`src/rtl/uart_tx_pkg.sv`:
```
// Shared definitions for the memory-mapped UART transmitter: register offsets,
// STATUS bit positions, serializer states and the parity helper.
package uart_tx_pkg;

  localparam logic [3:0] TXDATA_OFF  = 4'h0;
  localparam logic [3:0] STATUS_OFF  = 4'h4;
  localparam logic [3:0] DIVISOR_OFF = 4'h8;

  localparam int ST_FULL_BIT   = 0;
  localparam int ST_EMPTY_BIT  = 1;
  localparam int ST_BUSY_BIT   = 2;
  localparam int ST_OVF_BIT    = 3;
  localparam int ST_COUNT_LSB  = 8;

  typedef enum logic [2:0] {
    TX_IDLE   = 3'd0,
    TX_START  = 3'd1,
    TX_DATA   = 3'd2,
    TX_PARITY = 3'd3,
    TX_STOP   = 3'd4
  } tx_state_t;

  function automatic logic even_parity(input logic [7:0] data);
    return ^data;
  endfunction

endpackage

```
`src/rtl/uart_tx_periph_sync_fifo.sv`:
```
// Synchronous FIFO with a synchronous flush; pushes are dropped while full
// and pops are ignored while empty, so the occupancy count never wraps.
module sync_fifo #(
  parameter int WIDTH = 8,
  parameter int DEPTH = 4
) (
  input  logic                       clk,
  input  logic                       flush,
  input  logic                       push,
  input  logic [WIDTH-1:0]           wdata,
  input  logic                       pop,
  output logic [WIDTH-1:0]           rdata,
  output logic                       full,
  output logic                       empty,
  output logic [$clog2(DEPTH):0]     count
);

  localparam int AW = $clog2(DEPTH);
  localparam logic [AW-1:0] PTR_ONE  = AW'(1);
  localparam logic [AW:0]   CNT_ONE  = (AW+1)'(1);
  localparam logic [AW:0]   CNT_FULL = (AW+1)'(DEPTH);

  logic [WIDTH-1:0] mem_r [DEPTH];
  logic [AW-1:0]    wr_ptr_r;
  logic [AW-1:0]    rd_ptr_r;
  logic [AW:0]      count_r;
  logic             do_push_s;
  logic             do_pop_s;

  assign full      = (count_r == CNT_FULL);
  assign empty     = (count_r == {(AW+1){1'b0}});
  assign count     = count_r;
  assign rdata     = mem_r[rd_ptr_r];
  assign do_push_s = push & ~full;
  assign do_pop_s  = pop & ~empty;

  // Pointer and occupancy bookkeeping.
  always_ff @(posedge clk) begin
    if (flush) begin
      wr_ptr_r <= {AW{1'b0}};
      rd_ptr_r <= {AW{1'b0}};
      count_r  <= {(AW+1){1'b0}};
    end else begin
      if (do_push_s) wr_ptr_r <= wr_ptr_r + PTR_ONE;
      if (do_pop_s)  rd_ptr_r <= rd_ptr_r + PTR_ONE;
      case ({do_push_s, do_pop_s})
        2'b10:   count_r <= count_r + CNT_ONE;
        2'b01:   count_r <= count_r - CNT_ONE;
        default: count_r <= count_r;
      endcase
    end
  end

  // Entry storage; contents are don't-care until written.
  always_ff @(posedge clk) begin
    if (do_push_s) mem_r[wr_ptr_r] <= wdata;
  end

endmodule

```
`src/rtl/uart_tx_periph.sv`:
```
// Memory-mapped UART transmitter: bus decode, register file and serializer.
// Optional even-parity bit is compiled in with UART_TX_PARITY_EN.
module uart_tx_periph
  import uart_tx_pkg::*;
#(
  parameter logic [31:0] BASE        = 32'h0000_8000,
  parameter int          FIFO_DEPTH  = 4,
  parameter logic [15:0] DEFAULT_DIV = 16'd104
) (
  input  logic        clk,
  input  logic        rst,
  input  logic [31:0] mem_addr,
  input  logic [31:0] mem_wdata,
  input  logic [3:0]  mem_wmask,
  input  logic        mem_wstrobe,
  input  logic        mem_rstrobe,
  output logic [31:0] mem_rdata,
  output logic        mem_done,
  output logic        active,
  output logic        tx
);

  localparam int CW = $clog2(FIFO_DEPTH) + 1;

  logic          wr_s, rd_s;
  logic [3:0]    off_s;
  logic          push_req_s, ovf_clr_s, div_wr_s;
  logic          full_s, empty_s, pop_s, busy_s, bit_end_s, par_on_s;
  logic [CW-1:0] count_s;
  logic [7:0]    head_s;
  logic [31:0]   status_s, rd_val_s;
  logic [15:0]   div_eff_s, reload_s;
  logic [2:0]    idx_nx_s;
  logic          ovf_r;
  logic [15:0]   div_r;
  tx_state_t     state_r;
  logic [15:0]   cnt_r;
  logic [2:0]    idx_r;
  logic [7:0]    sh_r;
  logic          tx_r;
  logic          unused_s;

  assign active     = (mem_addr >= BASE) && (mem_addr <= (BASE + 32'd15));
  assign wr_s       = mem_wstrobe & active;
  assign rd_s       = mem_rstrobe & active;
  assign off_s      = {mem_addr[3:2], 2'b00};
  assign push_req_s = wr_s && (off_s == TXDATA_OFF) && mem_wmask[0];
  assign ovf_clr_s  = wr_s && (off_s == STATUS_OFF) && mem_wmask[0] && mem_wdata[ST_OVF_BIT];
  assign div_wr_s   = wr_s && (off_s == DIVISOR_OFF);
  assign unused_s   = ^{mem_addr[1:0], mem_wdata[31:16], mem_wmask[3:2]};

  sync_fifo #(.WIDTH(8), .DEPTH(FIFO_DEPTH)) u_fifo (
    .clk   (clk),
    .flush (~rst),
    .push  (push_req_s),
    .wdata (mem_wdata[7:0]),
    .pop   (pop_s),
    .rdata (head_s),
    .full  (full_s),
    .empty (empty_s),
    .count (count_s)
  );

  assign busy_s = (state_r != TX_IDLE);

  always_comb begin
    status_s               = 32'h0000_0000;
    status_s[ST_FULL_BIT]  = full_s;
    status_s[ST_EMPTY_BIT] = empty_s;
    status_s[ST_BUSY_BIT]  = busy_s;
    status_s[ST_OVF_BIT]   = ovf_r;
    status_s[ST_COUNT_LSB +: 8] = 8'(count_s);
  end

  // Read mux, sampled into mem_rdata before any same-cycle write lands.
  always_comb begin
    rd_val_s = 32'h0000_0000;
    case (off_s)
      STATUS_OFF:  rd_val_s = status_s;
      DIVISOR_OFF: rd_val_s = {15'h0000, par_on_s, div_r};
      default:     rd_val_s = 32'h0000_0000;
    endcase
  end

  // Bus response: one-cycle done pulse with registered read data.
  always_ff @(posedge clk) begin
    if (!rst) begin
      mem_done  <= 1'b0;
      mem_rdata <= 32'h0000_0000;
    end else if (wr_s || rd_s) begin
      mem_done  <= 1'b1;
      mem_rdata <= rd_s ? rd_val_s : 32'h0000_0000;
    end else begin
      mem_done  <= 1'b0;
      mem_rdata <= 32'h0000_0000;
    end
  end

  // Sticky overflow (full is sampled before any same-cycle pop) and divisor lanes.
  always_ff @(posedge clk) begin
    if (!rst) begin
      ovf_r <= 1'b0;
      div_r <= DEFAULT_DIV;
    end else begin
      if (push_req_s && full_s) ovf_r <= 1'b1;
      else if (ovf_clr_s)       ovf_r <= 1'b0;
      if (div_wr_s && mem_wmask[0]) div_r[7:0]  <= mem_wdata[7:0];
      if (div_wr_s && mem_wmask[1]) div_r[15:8] <= mem_wdata[15:8];
    end
  end

`ifdef UART_TX_PARITY_EN
  logic par_on_r;
  assign par_on_s = par_on_r;

  // PAR_ON lives in byte lane 2 of DIVISOR.
  always_ff @(posedge clk) begin
    if (!rst)                          par_on_r <= 1'b0;
    else if (div_wr_s && mem_wmask[2]) par_on_r <= mem_wdata[16];
    else                               par_on_r <= par_on_r;
  end
`else
  assign par_on_s = 1'b0;
`endif

  assign div_eff_s = (div_r == 16'd0) ? 16'd1 : div_r;
  assign reload_s  = div_eff_s - 16'd1;
  assign bit_end_s = (cnt_r == 16'd0);
  assign idx_nx_s  = idx_r + 3'd1;

  // A byte is taken from the FIFO on IDLE->START and on STOP->START.
  always_comb begin
    pop_s = 1'b0;
    if (state_r == TX_IDLE) begin
      pop_s = ~empty_s;
    end else if ((state_r == TX_STOP) && bit_end_s) begin
      pop_s = ~empty_s;
    end else begin
      pop_s = 1'b0;
    end
  end

  // Serializer; the divisor is re-read at every bit boundary.
  always_ff @(posedge clk) begin
    if (!rst) begin
      state_r <= TX_IDLE;
      cnt_r   <= 16'd0;
      idx_r   <= 3'd0;
      sh_r    <= 8'h00;
      tx_r    <= 1'b1;
    end else begin
      case (state_r)
        TX_IDLE: begin
          tx_r <= 1'b1;
          if (!empty_s) begin
            state_r <= TX_START;
            sh_r    <= head_s;
            cnt_r   <= reload_s;
            tx_r    <= 1'b0;
          end
        end
        TX_START: begin
          if (bit_end_s) begin
            state_r <= TX_DATA;
            idx_r   <= 3'd0;
            tx_r    <= sh_r[0];
            cnt_r   <= reload_s;
          end else begin
            cnt_r <= cnt_r - 16'd1;
          end
        end
        TX_DATA: begin
          if (bit_end_s) begin
            cnt_r <= reload_s;
            if (idx_r == 3'd7) begin
`ifdef UART_TX_PARITY_EN
              if (par_on_s) begin
                state_r <= TX_PARITY;
                tx_r    <= even_parity(sh_r);
              end else begin
                state_r <= TX_STOP;
                tx_r    <= 1'b1;
              end
`else
              state_r <= TX_STOP;
              tx_r    <= 1'b1;
`endif
            end else begin
              idx_r <= idx_nx_s;
              tx_r  <= sh_r[idx_nx_s];
            end
          end else begin
            cnt_r <= cnt_r - 16'd1;
          end
        end
        TX_PARITY: begin
          if (bit_end_s) begin
            state_r <= TX_STOP;
            tx_r    <= 1'b1;
            cnt_r   <= reload_s;
          end else begin
            cnt_r <= cnt_r - 16'd1;
          end
        end
        TX_STOP: begin
          if (bit_end_s) begin
            cnt_r <= reload_s;
            if (!empty_s) begin
              state_r <= TX_START;
              sh_r    <= head_s;
              tx_r    <= 1'b0;
            end else begin
              state_r <= TX_IDLE;
              tx_r    <= 1'b1;
            end
          end else begin
            cnt_r <= cnt_r - 16'd1;
          end
        end
        default: begin
          state_r <= TX_IDLE;
          tx_r    <= 1'b1;
        end
      endcase
    end
  end

  assign tx = tx_r;

endmodule

```
`config.mk`:
```
export PLATFORM = ihp-sg13g2
export DESIGN_NAME = uart_tx_periph
export DESIGN_NICKNAME = d
export VERILOG_FILES = /design/src/rtl/uart_tx_pkg.sv /design/src/rtl/uart_tx_periph_sync_fifo.sv /design/src/rtl/uart_tx_periph.sv
export SDC_FILE = /design/constraint.sdc
export NUM_CORES = 1
export LEC_CHECK = 0
export BUFFER_PORTS_ARGS = -buffer_cell sg13g2_buf_2
export CORE_MARGIN = 22
export CORE_UTILIZATION = 44
export DETAILED_ROUTE_END_ITERATION = 16
export PLACE_DENSITY = 0.75
export SYNTH_ARGS = -nofsm -noshare
export SYNTH_HDL_FRONTEND = slang
export SYNTH_SLANG_ARGS = --single-unit
```
`constraint.sdc`:
```
create_clock -name clk -period 1.91 [get_ports clk]
set_input_delay 0.0955 -clock clk [delete_from_list [all_inputs] [get_ports clk]]
set_output_delay 0.0955 -clock clk [all_outputs]
set_load 0.01 [all_outputs]
```
==> results of run 1 <==
-- per-stage QoR --
| step | setup slack, ps | instances | hold WS, ps | utilization | power (uW) |
|---|---|---|---|---|---|
| 2_1_floorplan | 552 | 689 | 201 | - | 4470 |
| 3_3_place_gp | 336 | 739 | 288 | 0.499 | 4640 |
| 3_5_place_dp | 283 | 739 | 288 | 0.499 | 4700 |
| 4_1_cts | 246 | 764 | 11.0 | 0.535 | 6600 |
| 5_1_grt | 126 | 764 | 0.0544 | 0.535 | 6830 |
| 6_report | 243 | 764 | 24.2 | 0.535 | 6590 |
-- flip-flops by register name (all words and copies together), names as in the netlist, named ones only --
| signal | flops |
|---|---|
| cnt_r | 16 |
| div_r | 16 |
| idx_r | 3 |
| mem_done | 1 |
| mem_rdata | 16 |
| ovf_r | 1 |
| sh_r | 8 |
| state_r | 3 |
| tx | 1 |
| u_fifo.count | 3 |
| u_fifo.mem_r | 32 |
| u_fifo.rd_ptr_r | 2 |
| u_fifo.wr_ptr_r | 2 |
-- worst max-delay path, stage by stage, from the launching register on --
cell	delay [ps]
dfrbpq_1	230
nor4_2	240
nand4_1	290
o21ai_1	240
buf_1	140
buf_1	170
nand3_1	120
a21oi_1	100
-- cell families (layout without fill, tap and decap cells) --
kind of cell	count (synthesis)	after routing	synth area share
other cells	2	122	0.00140
mux	66	66	0.131
buf+inv	72	147	0.0614
flops	106	106	0.502
simple gates	221	221	0.203
xor+xnor	8	8	0.0112
compound gates	94	94	0.0897
-- routing by layer --
layer / track usage / vias up / part of all wire
Metal1: - / 2351 / -
Metal2: 0.187 / 1965 / 0.59
Metal3: 0.0930 / 122 / 0.37
Metal4: 0.00138 / 6 / 0.033
Metal5: 0 / - / 0.0015
-- what timing repair did --
action,CTS,global route
hold buffers,2,0
resized for setup,0,0
hold endpoints to repair,2,0
-- placed cells by master, fill, tap and decap left out, drive strengths merged --
master       instances
a21o                 5
a21oi               31
a221oi               5
a22oi               13
and2                34
and3                 7
and4                 5
buf                126
dfrbpq             106
dlygate4sd3          2
inv                 19
mux2                58
mux4                 8
nand2               24
nand2b              13
nand3               20
nand3b               2
nand4                5
nor2                44
nor2b                9
nor3                25
nor4                21
o21ai               40
or2                  5
or3                  2
or4                  5
tiehi              106
tielo               16
xnor2                3
xor2                 5
-- how the worst max path moves through the flow --
stage,from,endpoint,slack [ps],depth (start not counted)
floorplan,cnt_r[0]$_SDFFE_PN0P_,u_fifo.count[1]$_SDFFE_PN0P_,550,8
global placement,cnt_r[0]$_SDFFE_PN0P_,sh_r[5]$_SDFFE_PN0P_,340,7
detailed placement,cnt_r[0]$_SDFFE_PN0P_,sh_r[3]$_SDFFE_PN0P_,280,7
finish,cnt_r[0]$_SDFFE_PN0P_,sh_r[3]$_SDFFE_PN0P_,240,7
global route,cnt_r[0]$_SDFFE_PN0P_,sh_r[3]$_SDFFE_PN0P_,130,7
CTS,cnt_r[0]$_SDFFE_PN0P_,sh_r[3]$_SDFFE_PN0P_,250,7
-- cell type report --
| type | count | share of cell area |
|---|---|---|
| Multi-Input combinational cell | 389 | 0.363 |
| Inverter | 13 | 0.00572 |
| Clock inverter | 6 | 0.00264 |
| Clock buffer | 17 | 0.0605 |
| Sequential cell | 106 | 0.420 |
| Tie cell | 122 | 0.0715 |
| Timing Repair Buffer | 111 | 0.0770 |
-- where the power goes --
group	internal (uW)	switching [uW]
logic	572	735
registers	3240	147
clock network	1260	637
==> results.ini, run 1 <==
[outcome]
status=complete, but fails checks
violations=max-fanout violations

[sta]
timing.final.hold_violations=0
finalSetupTns_ps=0
period_share=0.873
drv_fanout=1
period_needed_ps=1670
slew_viol_final=0
rsz0062_at_grt=false
fmax_ghz=0.600
final-setup-viol-count=0
worst_clock_skew_ps=10.3
tightest_slew_ps=410
slew_headroom=0.836

[drt]
drt_wl_total_mm=19.4
drc=0
wl_metal3_mm=7.25
firstDrtPassIters=4
final_antenna_net_count=0
wl_metal2_mm=11.4
wl_per_cell_um=25.3
vias=4444
via_per_inst=5.82
wl_metal4_um=633
drtIter0Drc=269

[critical_path]
timing.rr.end=sh_r[3]$_SDFFE_PN0P_
cp.required_ps=2070
start_kind=register
cp_max_fo=8
r2r_setup_slack_ps=240
path_class=reg2reg
rr_startpoint=cnt_r[0]$_SDFFE_PN0P_
arrival_ps=1830
worst_r2r_path_depth=7
end_kind=register

[die]
nWellTaps=0
dieArea_um2=38900
core_area_um2=23200
initial_core_util=0.446
die_w_um=197
num_io_pins=107
die_h_um=197
num_rows=40

[grt]
antenna_found_initial=0
grt_overflow=0
grt_pass1_vias=4537
grt_pass1_wl_mm=30.2
grt_max_degree=17
grt_usage=0.0676

[worst_hold_path]
holdCritStartpoint=mem_wdata[0]
hold_path_end=u_fifo.mem_r[0][0]$_DFFE_PP_
hp-class=in2reg
hold_depth=2

[placed_design]
gp_congestion=0.497
dp_hpwl_mm=15.3
io_buffers=70
place_area_um2=11600

[power]
ir_worst_vdd_mv=8.50
p_leak_uw=0.741
pwr_density_cell_nw_per_um2=532

[cells_and_area]
num-nets-final=832
final-seq-area_um2=5190
drive_above_1_share=0.128
multi_input_area_um2=4490
stdcell_area_um2=12400
syn2layout_area_growth_pct=19.7
fillers=1262
antenna_cells=0

[yosys]
yosysUniqueCellTypes=38
synthTopCellsByArea=dfrbpq_1 (50%), mux2_1 (10%), o21ai_1 (3.5%)
synth-seq-cells=106
synth_top_area_cell=dfrbpq_1
synth_common_cells=dfrbpq_1 (106), mux2_1 (58), nor2_1 (44)
avgSynthCellArea_um2=18.2
ys.flop_type=dfrbpq_1
yosys.cell_count.top_type=dfrbpq_1
synth_top_area_frac=0.502
syn_area_um2=10300
yosysWarnings=1
seq_area_frac_synth=0.502
synthCells=569

[clock_tree]
cts_tree=done
cts_setup_buffers=0
path_clk_slew_ps=30
numCtsBuffers=17
clkSinkCount=106
cts-root-buf=buf_8
cts_max_level=4
clockBufferDepth=2
clock_latency_ps=300

[job]
drv_cap=0

(Power assumes the default switching activity.)
==> inputs of run 2 (changes only) <==
CTS_CLUSTER_DIAMETER = 100   (was not set)
REMOVE_ABC_BUFFERS = 1   (was not set)
SYNTH_HIERARCHICAL = 1   (was not set)
==> run 2 against run 1 <==
The run still ends with max-fanout violations unresolved; first-iteration DRC count fell by 5.6%; combinational power decreased by 89%; clock skew fell by 3.8 ps; count of clock-buffer cells in the layout stayed put; sequential share of layout area increased by 0.26 points; flip-flop and latch count is the same; fmax is 5.5% lower; sequential power is 11% lower; synthesized cell count decreased by 4.6%; register-to-register slack got worse by 98 ps; critical endpoint is now u_fifo/count[1]$_SDFFE_PP0P_; largest power group unchanged.
==> results.ini, run 2 <==
[sta]
timing.final.hold_violations=0  ; unchanged
drv_fanout=1  ; unchanged
final-setup-viol-count=0  ; unchanged
worst_clock_skew_ps=6.52  ; was 10.3 ps
rsz0062_at_grt=false  ; unchanged
tightest_slew_ps=424  ; was 410 ps
fmax_ghz=0.567  ; was 0.600 GHz
slew_viol_final=0  ; unchanged
period_share=0.924  ; was 0.873
finalSetupTns_ps=0  ; unchanged
period_needed_ps=1760  ; was 1670 ps
slew_headroom=0.831  ; was 0.836

[yosys]
synthCells=543  ; was 569
avgSynthCellArea_um2=18.6  ; was 18.2 um2
ys.flop_type=dfrbpq_1  ; unchanged
seq_area_frac_synth=0.516  ; was 0.502
synth_common_cells=dfrbpq_1 (106), mux2_1 (52), nor2_1 (46)  ; was dfrbpq_1 (106), mux2_1 (58), nor2_1 (44)
yosysUniqueCellTypes=39  ; was 38
synth_top_area_frac=0.516  ; was 0.502
yosys.cell_count.top_type=dfrbpq_1  ; unchanged
yosysWarnings=4  ; was 1
synth_top_area_cell=dfrbpq_1  ; unchanged
synth-seq-cells=106  ; unchanged
syn_area_um2=10100  ; was 10300 um2
synthTopCellsByArea=dfrbpq_1 (52%), mux2_1 (9.4%), mux4_1 (3.4%)  ; was dfrbpq_1 (50%), mux2_1 (10%), o21ai_1 (3.5%)

[critical_path]
path_class=reg2reg  ; unchanged
slowest_delay_ps=230  ; was 290 ps
start_kind=register  ; unchanged
end_kind=register  ; unchanged
critPathSlowestCell=dfrbpq_1  ; was nand4_1
path_cells=nor4_2 > nand4_1 > or2_2 > a21o_1 > inv_1 > inv_1 > and3_1 > a221oi_1 > nor2b_1  ; was nor4_2 > nand4_1 > o21ai_1 > buf_1 > buf_1 > nand3_1 > a21oi_1
path_buf_inv=2  ; unchanged
arrival_ps=1940  ; was 1830 ps
cp_common_cell=inv_1  ; was buf_1
cp.required_ps=2080  ; was 2070 ps
cp_top_family=simple AND/OR/NAND/NOR gates  ; unchanged
cp_max_fo=8  ; unchanged

[drt]
drtIter0Drc=254  ; was 269
drc=0  ; unchanged
vias=4408  ; was 4444
wl_per_cell_um=26.4  ; was 25.3 um
firstDrtPassIters=4  ; unchanged
via_per_inst=5.85  ; was 5.82
final_antenna_net_count=0  ; unchanged
drt_wl_total_mm=19.9  ; was 19.4 mm

[cells_and_area]
stdcell_area_um2=12300  ; was 12400 um2
largest_register=u_fifo/mem_r  ; was u_fifo.mem_r
fillers=1168  ; was 1262
final-seq-area_um2=5190  ; unchanged
largest_reg_flops=32  ; unchanged
final_cell_mix=dfrbpq_1 (106), tiehi (106), buf_2 (73)  ; was dfrbpq_1 (106), tiehi (106), buf_2 (71)
syn2layout_area_growth_pct=22.1  ; was 19.7%
multi_input_area_um2=4360  ; was 4490 um2
drive_above_1_share=0.131  ; was 0.128
final_cells=754  ; was 764
antenna_cells=0  ; unchanged
num-nets-final=822  ; was 832

[die]
num_io_pins=107  ; unchanged
dieArea_um2=38100  ; was 38900 um2
core_area_um2=22300  ; was 23200 um2
die_h_um=195  ; was 197 um
nWellTaps=0  ; unchanged
num_rows=39  ; was 40
die_w_um=195  ; was 197 um
initial_core_util=0.452  ; was 0.446

[outcome]
status=complete, but fails checks  ; unchanged
violations=max-fanout violations  ; unchanged

[placed_design]
dp_hpwl_mm=15.8  ; was 15.3 mm
dp.cells=723  ; was 739
gp_congestion=0.630  ; was 0.497
io_buffers=70  ; unchanged
place_area_um2=11400  ; was 11600 um2

[power]
ir_worst_vdd_mv=5.06  ; was 8.50 mV
total_power_uw=5030  ; was 6590 uW
p_leak_uw=0.700  ; was 0.741 uW
pwr_density_cell_nw_per_um2=409  ; was 532 nW/um2

[clock_tree]
path_clk_slew_ps=30  ; about the same
cts-root-buf=buf_8  ; unchanged
cts_tree=done  ; unchanged
numCtsBuffers=17  ; unchanged
cts_max_level=4  ; unchanged
clock_latency_ps=300  ; about the same
clkSinkCount=106  ; unchanged
clockBufferDepth=2  ; unchanged

[grt]
grt_pass1_wl_mm=31.0  ; was 30.2 mm
grt_max_degree=17  ; unchanged
busiest_layer=Metal2  ; unchanged
grt_overflow=0  ; unchanged
antenna_found_initial=0  ; unchanged
grt_pass1_vias=4543  ; was 4537
gr-usage-metal4=0.00197  ; was 0.00138
use_metal3=0.103  ; was 0.0930
grt_usage=0.0706  ; was 0.0676
metal2_usage=0.187  ; about the same

[worst_hold_path]
hp-class=in2reg  ; unchanged

[job]
drv_cap=0  ; unchanged

## run 2: changes by cell type in the layout (fill, tap and decap cells not counted), moves of 5 or more
cell | before | now
nor3_1 | 24 | 13
and2_1 | 34 | 25
nand2b_1 | 13 | 20
nor2b_1 | 9 | 16
buf_1 | 38 | 32
dlygate4sd3_1 | 2 | 8
mux2_1 | 58 | 52
o21ai_1 | 40 | 34
a21oi_1 | 30 | 35
nand3_1 | 20 | 15
## run 2: repair_timing
item	4_1_cts	5_1_grt
setup buffers	0	0
hold endpoints to repair	8	0
hold buffers	8	0
setup endpoints to repair	0	2
resized for setup	0	1
## run 2: stage by stage
step	util	worst slack [ps]	hold slack [ps]
final	0.552	145	0.188
after global routing	0.552	5.62	7.08
after CTS	0.551	83.5	4.05
after floorplan	-	127	161
after detailed placement	0.510	91.9	276
after global placement	0.510	141	272
## run 2: logic make-up (layout without fill, tap and decap cells)
| family | after synthesis | after routing | share of synthesized area |
|---|---|---|---|
| AND/OR/NAND/NOR | 213 | 213 | 0.195 |
| AO/OA/AOI/OAI | 95 | 95 | 0.0932 |
| multiplexers | 63 | 63 | 0.132 |
| flip-flops | 106 | 106 | 0.516 |
| buffers and inverters | 55 | 147 | 0.0510 |
| XOR/XNOR | 8 | 8 | 0.0115 |
| other | 3 | 122 | 0.00216 |
## run 2: where the power goes
group,internal (uW),switching [uW],total (uW)
clock network,1260,624,1890
logic,52.8,90.0,143
registers,3000,1.53,3000
total,4310,716,5030
## run 2: metal layers
layer	part of all wire	wire length [um]	up-vias
Metal5	0	0	-
Metal1	-	-	2311
Metal4	0.036	718	0
Metal2	0.55	10900	1951
Metal3	0.42	8270	146
## run 2: final timing paths
path                                        startpoint                           end  slack, ps  depth (start not counted)
worst max-delay path             cnt_r[7]$_SDFFE_PN0P_  u_fifo/count[1]$_SDFFE_PP0P_        150                          9
worst min-delay path                               rst         div_r[3]$_SDFFE_PN1P_        0.2                          2
worst max register to register   cnt_r[7]$_SDFFE_PN0P_  u_fifo/count[1]$_SDFFE_PP0P_        150                          9
worst min register to register  div_r[15]$_SDFFE_PN0P_      mem_rdata[15]$_SDFF_PN0_        310                          1
## run 2: cell type report
cell class,instances,area share
flip-flops and latches,106,0.422
multi-input cells,379,0.354
repair buffers,113,0.0833
tie cells,122,0.0720
clock buffers,17,0.0609
inverters,11,0.00487
clock inverters,6,0.00265
==> inputs of run 3 (changes only) <==
GPL_TIMING_DRIVEN = 0   (was not set)
REMOVE_ABC_BUFFERS = not set   (was 1)
==> run 3 against run 2 <==
The flow still finishes with violations (max-fanout violations); combinational power is 11% higher; sequential share of layout area is 1.7 points lower; fmax is 3.5% lower; global-route usage stayed put; critical path depth is 7 higher; sequential power hardly changed; via count is 4.4% higher; cell count is 6.0% higher; design area is 4.3% higher; flip-flop and latch count stayed put; largest power group unchanged; highest routed layer unchanged.
==> results.ini, run 3 (synthesis gave the netlist of run 2 again) <==
[grt]
grt_usage=0.0706  ; unchanged
antenna_found_initial=0  ; unchanged
grt_pass1_wl_mm=31.2  ; was 31.0 mm
grt_max_degree=17  ; unchanged
grt_pass1_vias=4667  ; was 4543
grt_overflow=0  ; unchanged

[placed_design]
io_buffers=69  ; was 70
dp_hpwl_mm=15.5  ; was 15.8 mm
gp_congestion=0.516  ; was 0.630

[drt]
firstDrtPassIters=5  ; was 4
final_antenna_net_count=0  ; unchanged
via_per_inst=5.76  ; was 5.85
drtIter0Drc=280  ; was 254
drc=0  ; unchanged
vias=4603  ; was 4408
wl_per_cell_um=25.1  ; was 26.4 um
drt_wl_total_mm=20.1  ; was 19.9 mm

[power]
ir_worst_vdd_mv=7.00  ; was 5.06 mV
pwr_density_cell_nw_per_um2=394  ; was 409 nW/um2
p_leak_uw=0.669  ; was 0.700 uW
total_power_uw=5060  ; was 5030 uW

[sta]
worst_clock_skew_ps=11.2  ; was 6.52 ps
slew_headroom=0.817  ; was 0.831
tightest_slew_ps=459  ; was 424 ps
drv_fanout=1  ; unchanged
final-setup-viol-count=0  ; unchanged
period_share=0.958  ; was 0.924
period_needed_ps=1830  ; was 1760 ps
slew_viol_final=0  ; unchanged
fmax_ghz=0.547  ; was 0.567 GHz
timing.final.hold_violations=0  ; unchanged
finalSetupTns_ps=0  ; unchanged

[cells_and_area]
fillers=1173  ; was 1168
layout_commonest_cell=tiehi
multi_input_area_um2=4400  ; was 4360 um2
final-seq-area_um2=5200  ; was 5190 um2
antenna_cells=0  ; unchanged
num-nets-final=867  ; was 822
largest_reg_flops=32  ; unchanged
final_cell_mix=tiehi (106), dfrbpq_1 (102), buf_2 (73)  ; was dfrbpq_1 (106), tiehi (106), buf_2 (73)
drive_above_1_share=0.154  ; was 0.131
syn2layout_area_growth_pct=27.3  ; was 22.1%
largest_register=u_fifo/mem_r  ; unchanged

[critical_path]
r2r_setup_slack_ps=80  ; was 150 ps
rr_startpoint=cnt_r[10]$_SDFFE_PN0P_  ; was cnt_r[7]$_SDFFE_PN0P_
start_kind=register  ; unchanged
timing.rr.end=cnt_r[14]$_SDFFE_PN0P_  ; was u_fifo/count[1]$_SDFFE_PP0P_
end_kind=register  ; unchanged
path_class=reg2reg  ; unchanged
cp_max_fo=2  ; was 8
critPathSlowestCell=mux2_1  ; was dfrbpq_1
worst_r2r_path_depth=16  ; was 9
path_cells=nor4_2 > buf_1 > buf_1 > buf_1 > buf_1 > buf_1 > buf_1 > buf_1 > buf_1 > buf_1 > buf_1 > nand3_1 > nor4_2 > mux2_1 > or2_1 > a21oi_1  ; was nor4_2 > nand4_1 > or2_2 > a21o_1 > inv_1 > inv_1 > and3_1 > a221oi_1 > nor2b_1
cp.required_ps=2090  ; was 2080 ps
arrival_ps=2010  ; was 1940 ps
cp_common_cell=buf_1  ; was inv_1
slowest_delay_ps=200  ; was 230 ps
worstSetupStartpoint=cnt_r[10]$_SDFFE_PN0P_  ; was cnt_r[7]$_SDFFE_PN0P_

[clock_tree]
cts_max_level=4  ; unchanged
clkSinkCount=106  ; unchanged
clock_latency_ps=300  ; about the same
cts_tree=done  ; unchanged
path_clk_slew_ps=30  ; about the same
clockBufferDepth=2  ; unchanged
cts-root-buf=buf_8  ; unchanged
numCtsBuffers=17  ; unchanged

[die]
num_io_pins=107  ; unchanged
num_rows=39  ; unchanged
core_area_um2=22300  ; unchanged
initial_core_util=0.452  ; unchanged
die_w_um=195  ; unchanged
nWellTaps=0  ; unchanged
dieArea_um2=38100  ; unchanged
die_h_um=195  ; unchanged

[outcome]
status=complete, but fails checks  ; unchanged
violations=max-fanout violations  ; unchanged

[worst_hold_path]
hold_depth=3  ; was 2
hold_path_end=mem_done$_SDFF_PN0_  ; was div_r[3]$_SDFFE_PN1P_
holdCritStartpoint=mem_wstrobe  ; was rst
hp-class=in2reg  ; unchanged

[job]
drv_cap=0  ; unchanged

==> run 3: cell types whose count changed in the layout (fill, tap and decap cells not counted), sizes merged <==
cell	delta
buf	+45
==> run 3: how the worst max path moves through the flow <==
stage / to / slack, ps / cells past startpoint
after global placement: u_fifo/count[1]$_SDFFE_PP0P_ / -160 / 11
after detailed placement: u_fifo/count[1]$_SDFFE_PP0P_ / -420 / 12
after global routing: cnt_r[14]$_SDFFE_PN0P_ / -10 / 16
after CTS: cnt_r[14]$_SDFFE_PN0P_ / 10 / 17
after floorplan: u_fifo/count[1]$_SDFFE_PP0P_ / 130 / 11
final: cnt_r[14]$_SDFFE_PN0P_ / 80 / 16
==> run 3: final cells by class <==
cell class	count	area share
multi-input cells	379	0.343
flip-flops and latches	106	0.405
tie cells	122	0.0690
plain buffers	43	0.0347
clock inverters	6	0.00255
clock buffers	17	0.0584
inverters	11	0.00523
repair buffers	115	0.0815
==> run 3: stage by stage <==
| step | worst slack [ps] | cell area, um2 | utilization | hold slack [ps] | cells |
|---|---|---|---|---|---|
| floorplan | 133 | 10900 | - | 201 | 662 |
| global placement | -161 | 11600 | 0.519 | 277 | 731 |
| detailed placement | -416 | 11700 | 0.525 | 281 | 749 |
| CTS | 11.8 | 12700 | 0.572 | 7.14 | 793 |
| global route | -13.0 | 12800 | 0.575 | 8.73 | 799 |
| finish | 80.7 | 12800 | 0.575 | 25.2 | 799 |
==> run 3: what timing repair did <==
item,in CTS,in global routing
resized for setup,6,13
endpoints found under the hold margin,8,0
setup buffers,13,8
hold buffers,8,0
cloned,0,0
pin swaps,3,9
endpoints found under the setup margin,20,19
==> run 3: layer usage <==
layer	track usage	up-vias	routed length, um
Metal5	0	-	0
Metal4	0.00347	0	1100
Metal3	0.0943	196	7430
Metal2	0.197	2016	11600
Metal1	-	2391	-
==> run 3: where the power goes <==
group	total, uW	switching, uW	internal (uW)
clock	1900	638	1260
sequential	3000	1.84	3000
combinational	159	95.9	62.5
total	5060	736	4320
==> run 3: critical path: cells and delay by family, from the launching register on <==
kind	cells	cell delay (ps)
DFF	1	190
buffers and inverters	10	700
muxes	1	200
and+or+nand+nor	4	560
AOI/OAI and AO/OA	1	60
